<file path="src/rtl/stream_prefetch_buffer.sv">
// stream_prefetch_buffer: fully-associative line prefetch buffer between the upstream requester and pmem.
// Optional hit/issue counters are built when PREFETCH_STATS_EN is defined.
module stream_prefetch_buffer #(
    parameter int ENTRIES = 4,
    parameter int QDEPTH  = 2
) (
    input  logic         clk,
    input  logic         reset_n,
    input  logic [31:0]  address,
    input  logic         read,
    input  logic         write,
    input  logic [255:0] wdata,
    output logic [255:0] rdata,
    output logic         resp,
    input  logic [31:0]  ORB,
    input  logic         prefetch_en,
    output logic [31:0]  pmem_address,
    output logic         pmem_read,
    output logic         pmem_write,
    output logic [255:0] pmem_wdata,
    input  logic [255:0] pmem_rdata,
    input  logic         pmem_resp,
    output logic [31:0]  stat_hits,
    output logic [31:0]  stat_issued
);
    localparam int EW = $clog2(ENTRIES);
    localparam int QW = $clog2(QDEPTH);

    typedef enum logic [2:0] {IDLE, HIT_RESP, DMD_RD, DMD_WR, PF_RD, RESP} state_t;

    state_t             state_q;
    logic [ENTRIES-1:0] valid_q;
    logic [26:0]        etag_q [ENTRIES];
    logic [255:0]       line_q [ENTRIES];
    logic [EW-1:0]      ptr_q;
    logic [26:0]        qtag_q [QDEPTH];
    logic [QDEPTH-1:0]  qlive_q;
    logic [QW-1:0]      qhead_q, qhead_d, qtail;
    logic [QW:0]        qcnt_q, qcnt_d;
    logic [26:0]        pf_tag_q;
    logic [255:0]       rdata_q, pmem_wdata_q;
    logic [31:0]        pmem_address_q;
    logic               resp_q, pmem_read_q, pmem_write_q;

    logic [26:0]   tag, orb_tag;
    logic          hit, orb_dup, idle, pop, pf_go, push, drop, pf_match;
    logic [EW-1:0] hit_idx;
    logic          unused_ok;

    assign tag       = address[31:5];
    assign orb_tag   = ORB[31:5];
    assign unused_ok = ^{address[4:0], ORB[4:0]};

    assign rdata        = rdata_q;
    assign resp         = resp_q;
    assign pmem_address = pmem_address_q;
    assign pmem_read    = pmem_read_q;
    assign pmem_write   = pmem_write_q;
    assign pmem_wdata   = pmem_wdata_q;

    always_comb begin
        hit     = 1'b0;
        hit_idx = '0;
        orb_dup = (state_q == PF_RD) && (pf_tag_q == orb_tag);
        for (int i = 0; i < ENTRIES; i++) begin
            if (valid_q[i] && etag_q[i] == tag) begin
                hit     = 1'b1;
                hit_idx = EW'(i);
            end
            if (valid_q[i] && etag_q[i] == orb_tag) orb_dup = 1'b1;
        end
        for (int i = 0; i < QDEPTH; i++)
            if (qlive_q[i] && qtag_q[i] == orb_tag) orb_dup = 1'b1;
    end

    // A full queue with no pop discards its oldest slot; the tail then lands on the old head.
    assign idle     = state_q == IDLE;
    assign pop      = idle && !write && !read && qcnt_q != '0;
    assign pf_go    = pop && qlive_q[qhead_q];
    assign push     = prefetch_en && !orb_dup;
    assign drop     = push && !pop && qcnt_q == (QW+1)'(QDEPTH);
    assign qtail    = qhead_q + qcnt_q[QW-1:0];
    assign qhead_d  = qhead_q + QW'(pop || drop);
    assign qcnt_d   = qcnt_q + (QW+1)'(push) - (QW+1)'(pop || drop);
    assign pf_match = tag == pf_tag_q;

    always_ff @(posedge clk or negedge reset_n) begin
        if (!reset_n) begin
            state_q        <= IDLE;
            valid_q        <= '0;
            ptr_q          <= '0;
            qlive_q        <= '0;
            qhead_q        <= '0;
            qcnt_q         <= '0;
            pf_tag_q       <= '0;
            rdata_q        <= '0;
            resp_q         <= 1'b0;
            pmem_address_q <= '0;
            pmem_read_q    <= 1'b0;
            pmem_write_q   <= 1'b0;
            pmem_wdata_q   <= '0;
            for (int i = 0; i < ENTRIES; i++) begin
                etag_q[i] <= '0;
                line_q[i] <= '0;
            end
            for (int i = 0; i < QDEPTH; i++) qtag_q[i] <= '0;
        end else begin
            qhead_q <= qhead_d;
            qcnt_q  <= qcnt_d;
            if (pop || drop) qlive_q[qhead_q] <= 1'b0;
            if (idle && write)
                for (int i = 0; i < QDEPTH; i++)
                    if (qtag_q[i] == tag) qlive_q[i] <= 1'b0;
            if (push) begin
                qtag_q[qtail]  <= orb_tag;
                qlive_q[qtail] <= 1'b1;
            end
            case (state_q)
                IDLE: begin
                    if (write) begin
                        for (int i = 0; i < ENTRIES; i++)
                            if (etag_q[i] == tag) valid_q[i] <= 1'b0;
                        pmem_address_q <= {tag, 5'b0};
                        pmem_wdata_q   <= wdata;
                        pmem_write_q   <= 1'b1;
                        state_q        <= DMD_WR;
                    end else if (read && hit) begin
                        rdata_q <= line_q[hit_idx];
                        resp_q  <= 1'b1;
                        state_q <= HIT_RESP;
                    end else if (read) begin
                        pmem_address_q <= {tag, 5'b0};
                        pmem_read_q    <= 1'b1;
                        state_q        <= DMD_RD;
                    end else if (pf_go) begin
                        pf_tag_q       <= qtag_q[qhead_q];
                        pmem_address_q <= {qtag_q[qhead_q], 5'b0};
                        pmem_read_q    <= 1'b1;
                        state_q        <= PF_RD;
                    end
                end
                DMD_RD, DMD_WR: begin
                    if (pmem_resp) begin
                        if (state_q == DMD_RD) rdata_q <= pmem_rdata;
                        pmem_read_q  <= 1'b0;
                        pmem_write_q <= 1'b0;
                        resp_q       <= 1'b1;
                        state_q      <= RESP;
                    end
                end
                PF_RD: begin
                    if (pmem_resp) begin
                        pmem_read_q <= 1'b0;
                        state_q     <= IDLE;
                        if (!(write && pf_match)) begin
                            line_q[ptr_q]  <= pmem_rdata;
                            etag_q[ptr_q]  <= pf_tag_q;
                            valid_q[ptr_q] <= 1'b1;
                            ptr_q          <= ptr_q + EW'(1);
                            if (read && pf_match) begin
                                rdata_q <= pmem_rdata;
                                resp_q  <= 1'b1;
                                state_q <= RESP;
                            end
                        end
                    end
                end
                default: begin
                    resp_q  <= 1'b0;
                    state_q <= IDLE;
                end
            endcase
        end
    end

`ifdef PREFETCH_STATS_EN
    logic [31:0] hits_q, issued_q;

    always_ff @(posedge clk or negedge reset_n) begin
        if (!reset_n) begin
            hits_q   <= '0;
            issued_q <= '0;
        end else begin
            if (idle && !write && read && hit && hits_q != '1) hits_q <= hits_q + 32'd1;
            if (pf_go && issued_q != '1) issued_q <= issued_q + 32'd1;
        end
    end

    assign stat_hits   = hits_q;
    assign stat_issued = issued_q;
`else
    assign stat_hits   = '0;
    assign stat_issued = '0;
`endif
endmodule

</file>
<file path="config.mk">
export PLATFORM = asap7
export DESIGN_NAME = stream_prefetch_buffer
export DESIGN_NICKNAME = d
export VERILOG_FILES = /design/src/rtl/stream_prefetch_buffer.sv
export SDC_FILE = /design/constraint.sdc
export NUM_CORES = 2
export LEC_CHECK = 0
export BUFFER_PORTS_ARGS = -buffer_cell BUFx2_ASAP7_75t_R
export CAP_MARGIN = 20
export CORE_ASPECT_RATIO = 0.7
export CORE_UTILIZATION = 60
export CORNER = BC
export CTS_BUF_LIST = BUFx16f_ASAP7_75t_R
export CTS_CLUSTER_DIAMETER = 50
export DETAILED_ROUTE_END_ITERATION = 6
export PLACE_DENSITY = 0.84
export SLEW_MARGIN = 20
export SYNTH_ARGS = -nofsm -noshare
export SYNTH_HDL_FRONTEND = slang
export SYNTH_SLANG_ARGS = --single-unit
</file>
<file path="constraint.sdc">
# times in ps, capacitances in fF
create_clock -name clk -period 320 [get_ports clk]
set_input_delay 16 -clock clk [delete_from_list [all_inputs] [get_ports clk]]
set_output_delay 16 -clock clk [all_outputs]
set_load 0.5 [all_outputs]
</file>
* Word-level counts from Yosys, hierarchy flattened
Index checks and enable logic that the tools add are counted.
** Word-level totals
- Register bits after elaboration :: 1774
- Input port bits :: 582
- Output and inout bits :: 611
- Logic and storage cells :: 229
** Cells by class
- Add/sub/neg operators :: 5
- Magnitude comparators :: 12
- Equality and inequality tests :: 35
- Mux-type cells :: 85
- Bitwise logic cells :: 12
- Reductions and logical operators :: 54
** Operators by type and width (number)
- 256-bit two-way mux :: 10
- 1024-bit bitwise mux :: 1
- 256-bit one-hot mux with 3 select lines :: 1
- 256-bit binary-select mux with 2-bit select :: 1
- 256-bit demux with 2-bit select :: 1
- 27-bit equality test :: 14
- 27-bit two-way mux :: 5
- 32-bit two-way mux :: 4
- 108-bit bitwise mux :: 1
- 54-bit bitwise mux :: 1
- 27-bit demux with 2-bit select :: 1
- 1-bit two-way mux :: 34
- 5-bit AND reduction :: 6
- 27-bit demux with 1-bit select :: 1
- 1-bit logical AND :: 27
- 3-bit two-way mux :: 8
- 2-bit != test, second input constant :: 8
- 2-bit by 1-bit != test with 1-bit output, second input constant :: 7
- 4-bit two-way mux :: 3
- 3-bit AND reduction :: 4
- 2-bit two-way mux :: 5
- 3-bit one-hot mux with 3 select lines :: 1
- 4-bit one-hot mux with 2 select lines :: 1
- 8-bit AND reduction :: 1
- other kinds (37) :: 57

* Logic depth before layout (Yosys ltp)
- Depth after elaboration :: 18
- Mapped depth :: 12
- Gate-level depth less buffers :: 8

* Worst setup path after synthesis
Ideal clock, no wire load.
- Kind :: reg-to-reg
- Start :: reg etag_q[29] (netlist bit)
- End :: reg rdata_q[215] (netlist: rdata[215])
- Setup time :: 15.1 ps
- Arrival time :: 285.0 ps
- Data required time :: 304.9 ps
- Slack :: 19.9 ps
- Cell stages (with the launch flop) :: 12
- Clock period less this slack :: 300.1 ps
- Path through :: DFFASRHQNx1 > XNOR2x1 > OR4x1 > OR5x1 > OR5x1 > AND4x2 > OAI21x1 > BUFx6f > NAND3x2 > BUFx4f > BUFx6f > OAI21x1
** Between the ends
- Cells in the longest elaborated chain, start to end :: 11
- Elaborated cells between the ends (all ways) :: 16
** Ends and longest elaborated chain
- from (decl) :: line 33 : logic [26:0] etag_q [ENTRIES];
- from (signal, indexed assignment) :: line 157 : etag_q[ptr_q] <= pf_tag_q;
- 27-bit equality test (*) :: line 66 : if (valid_q[i] && etag_q[i] == tag) begin
- 1-bit logical AND (*) :: line 66
- 2-bit two-way mux (2 in series) :: line 66
- 2-bit NOT with 3-bit output (not written as such) :: line 128 : rdata_q <= line_q[hit_idx];
- 256-bit binary-select mux with 2-bit select :: line 128
- 256-bit two-way mux (not written as such) (2 in series) :: line 128
- 256-bit two-way mux :: line 127 : end else if (read && hit) begin
- 256-bit two-way mux :: line 120 : if (write) begin
- 256-bit one-hot mux with 3 select lines :: line 118 : case (state_q)
- to (signal assigned) :: line 128
- to (signal assigned) :: line 144 : if (state_q == DMD_RD) rdata_q <= pmem_rdata;
- to (signal assigned) :: line 161 : rdata_q <= pmem_rdata;
- to (decl) :: line 41 : logic [255:0] rdata_q, pmem_wdata_q;
Mark *: on every way between the ends. The rest lies on a longest branch, timed or not. The select of a mux whose other input is x is not followed.
A chain may end at the register's enable or synchronous reset.

* Worst setup path in the final report
- Start :: reg etag_q[76] (netlist bit)
- End :: reg rdata_q[180] (netlist: rdata[180])
** Between the ends
- Cells in the longest elaborated chain, start to end :: 12
- Elaborated cells between the ends (all ways) :: 18
** Ends and longest elaborated chain (line)
- 27-bit equality test (*) :: 66
- 1-bit logical AND (*) :: 66
- 1-bit two-way mux :: 66
- 2-bit two-way mux (2 in series) :: 66
- 2-bit NOT with 3-bit output (not written as such) :: 128
- 256-bit binary-select mux with 2-bit select :: 128
- 256-bit two-way mux (not written as such) (2 in series) :: 128
- 256-bit two-way mux :: 127
- 256-bit two-way mux :: 120
- 256-bit one-hot mux with 3 select lines :: 118
Marked as above.

==> impl_metrics.csv <==
group,metric,value,unit
power_and_ir_drop,clock_power_share,0.113,
critical_path,worstPathRequired,389,ps
power_and_ir_drop,p_int,0.0312,W
final_layout,design_area,0.00179,mm²
grt,track_usage,0.236,
die,dieArea,0.00244,mm²
critical_path,r2r-end,"rdata[180]",
final_layout,antenna_cells,0,
critical_path,critPathSlowestCell,"DFFASRHQNx1",
detailed_routing,m2Wirelength,11.5,mm
detailed_routing,first_iter_violations,5540,
cts,path_clk_slew,24,ps
die,die_x,58.6,µm
synthesis,yosysMostFrequentCell,"AO21x1",
hold_path,hold_path_class,"primary input to register",
final_layout,multiInputGateArea,578,µm²
critical_path,reg2reg_depth,12,
timing,max_slew_margin,0.174,
grt,grt_pass1_vias,110000,
synthesis,ys_top_cells_by_count,"AO21x1 (1893), DFFASRHQNx1 (1769), NOR2x1 (1134)",
critical_path,critPathLaunch,"etag_q[76]",
timing,final_max_slew_viol_count,0,
critical_path,end_kind,"register",
final_layout,fillers,6677,
job,drv_cap,0,
detailed_routing,drtPass1Iterations,6,
power_and_ir_drop,powerDensity,28600,mW/mm²
critical_path,worstSetupPathType,"register to register",
place,io_buffers,1113,
synthesis,synth.distinct_cells,39,
power_and_ir_drop,finalPower,0.0511,W
detailed_routing,drc,0,
synthesis,synth_cells,8927,
cts,htreeDepth,3,
synthesis,synth_top_area_cell,"DFFASRHQNx1",
timing,period_share,1.09,
synthesis,synthArstFlopShare,1.00,
final_layout,area_growth,32.7,%
detailed_routing,wl_m4,12.0,mm
power_and_ir_drop,p_leak,913,nW
cts,cts_made_buffers,84,
place,gp_congestion,0.653,
power_and_ir_drop,combPwrFrac,0.524,
grt,grt_max_degree,105,
critical_path,slowest_delay,45,ps
synthesis,ys_ff_latch,1769,
detailed_routing,routed_wl,53.7,mm
critical_path,worstPathArrival,419,ps
critical_path,r2r_slack,-30,ps
final_layout,post-route-util,0.801,
synthesis,synth.top_cell.area_share,0.498,
die,start_util,0.604,
synthesis,synth_area_leaders,"DFFASRHQNx1 (50%), AO21x1 (12%), NOR2x1 (7.4%), AO31x2 (4.4%), AND3x1 (3.4%)",
final_layout,seq_area,671,µm²
cts,tritoncts,"done",
status,status,"complete, but fails checks",
detailed_routing,vias,131000,
grt,grt_overflow,0,
status,violations,"negative setup slack",
place,place_area,0.00153,mm²
critical_path,worstPathCellList,"XNOR2x2, OR4x1, OR5x1, OR5x2, AND4x2, OAI21x1, BUFx3, BUFx12f, BUFx12f, BUFx12f, AO31x2, OAI21x1",
power_and_ir_drop,peakVddDrop,12100,µV
power_and_ir_drop,switching_share,0.391,
power_and_ir_drop,seq_power_share,0.363,
die,num_rows,146,
synthesis,avgSynthCellArea,0.151,µm²
final_layout,drive_above_1_share,0.396,
synthesis,syn-cell-area,0.00135,mm²
grt,grt_pass1_wl,71.0,mm
detailed_routing,routed_via_density,8.67,
critical_path,crit_top_cell,"BUFx12f",
critical_path,cp-start-kind,"register",
timing,worstMarginPinSlew,264,ps
die,pin_count,1193,
detailed_routing,dr_wl_m3,25.4,mm
synthesis,synth-seq-area-share,0.498,
power_and_ir_drop,p_sw,0.0200,W
cts,clock-root-buffer,"BUFx16f",
cts,cts_sinks,1769,
timing,postLayoutSetupSlackWorst,-30.1,ps
place,post-dp-hpwl,27.5,mm
die,core-area,0.00223,mm²
timing,layout_min_cycle_time,350,ps
die,die_height,41.6,µm
synthesis,yosysWarnings,1,
cts,clkLatencyLatePin,82,ps
timing,hold_viol,0,
synthesis,synth_ff_type,"DFFASRHQNx1",
cts,cts_buffer_depth,3,
timing,finClkSkew,13.7,ps
timing,setup-violations-final,1026,
detailed_routing,wl_per_cell,3.56,µm
detailed_routing,antenna_left,0,
critical_path,critPathMaxFanout,7,
critical_path,endpoint,"rdata[180]",
timing,rsz0062_at_grt,"true",
critical_path,r2r_start,"etag_q[76]",
timing,fmax,2860,MHz
final_layout,layout.nets,15200,
## worst max-delay path: cells and delay by family, from the launching register on
family	cells	cell delay [ps]
compound gates	3	42
xor+xnor	1	27
buf+inv	4	74
flops	1	45
simple gates	4	124
## registers in the layout, summed over array words and instances (netlist names), 3 cells and up
register      flops
valid_q           4
line_q         1024
pmem_wdata      256
state_q           3
pf_tag_q         27
rdata           256
etag_q          108
qtag_q           54
pmem_address     27
## timing repair
action	in CTS	in global routing
setup buffers	33	22
hold buffers	2480	170
resized for setup	203	103
hold endpoints to repair	1786	127
gates cloned	27	23
setup endpoints to repair	1156	1240
pin swaps	22	95
## cells in the final DEF (no fill, tap or decap), types with 49 or more instances in the layout
cell         Yosys  routed
AND2x2         374     372
AND3x1         523     517
AO21x1        1893    1892
AO221x1        266     265
AO31x2         256     256
AOI21x1        109     109
BUFx12f          0      98
BUFx16f          0      86
BUFx2          620    3762
BUFx3          148     444
BUFx6f          19     188
DFFASRHQNx1   1769    1769
INVx1          856     865
NAND2x1         71      69
NOR2x1        1134    1085
NOR2x2           0      49
OA21x2          97      97
OAI21x1        259     259
OR4x1           66      66
TIEHIx1          1    1769
TIELOx1          1      69
XNOR2x2        270     270
## layout make-up
| cell class | instances | area share |
|---|---|---|
| tap | 440 | 0.00718 |
| multi-input combinational | 5492 | 0.324 |
| tie | 1838 | 0.0450 |
| timing repair buffer | 4535 | 0.209 |
| clock inverter | 71 | 0.00380 |
| inverter | 856 | 0.0210 |
| sequential | 1769 | 0.376 |
| clock buffer | 84 | 0.0151 |
## per-stage QoR
| step | std cells | TNS [ps] | hold WS, ps | setup WS [ps] |
|---|---|---|---|---|
| after floorplan | 10800 | 0 | -0.903 | 19.9 |
| after global placement | 12200 | -3380 | 20.9 | -21.4 |
| after detailed placement | 12200 | -4973 | 17.5 | -26.5 |
| after CTS | 14900 | -6578 | -52.9 | -18.9 |
| after global routing | 15100 | -17906 | -1.57 | -36.3 |
| final | 15100 | -11500 | 1.61 | -30.1 |
## power groups by stage
stage / clock, W / sequential, W / combinational [W]
6_report: 0.00576 / 0.0186 / 0.0268
5_1_grt: 0.00586 / 0.0186 / 0.0271
4_1_cts: 0.00554 / 0.0181 / 0.0245
3_5_place_dp: 0 / 0.0182 / 0.0222
3_3_place_gp: 0 / 0.0181 / 0.0218
2_1_floorplan: 0 / 0.0179 / 0.0172
## cell families after synthesis
| logic type | synth area share |
|---|---|
| buffers and inverters | 0.0751 |
| DFF | 0.498 |
| AOI/OAI and AO/OA | 0.241 |
| other | 0.0000650 |
| and+or+nand+nor | 0.148 |
| xor gates and xnor gates | 0.0379 |
## worst min path at each step
stage	start	end	cells after the start
floorplan	reset_n	etag_q[0]	0
global placement	reset_n	pmem_wdata[149]	1
detailed placement	reset_n	pmem_wdata[184]	1
CTS	pmem_rdata[45]	line_q[813]	2
global route	wdata[217]	pmem_wdata[217]	7
finish	ORB[22]	qtag_q[44]	5
## metal layers
metal,global-route usage,part of all wire
M4,0.104,0.22
M5,0.104,0.085
M3,0.475,0.47
M2,0.484,0.21
M7,0.00652,0.0022
M6,0.00114,0.0035
(Power assumes the default switching activity.)
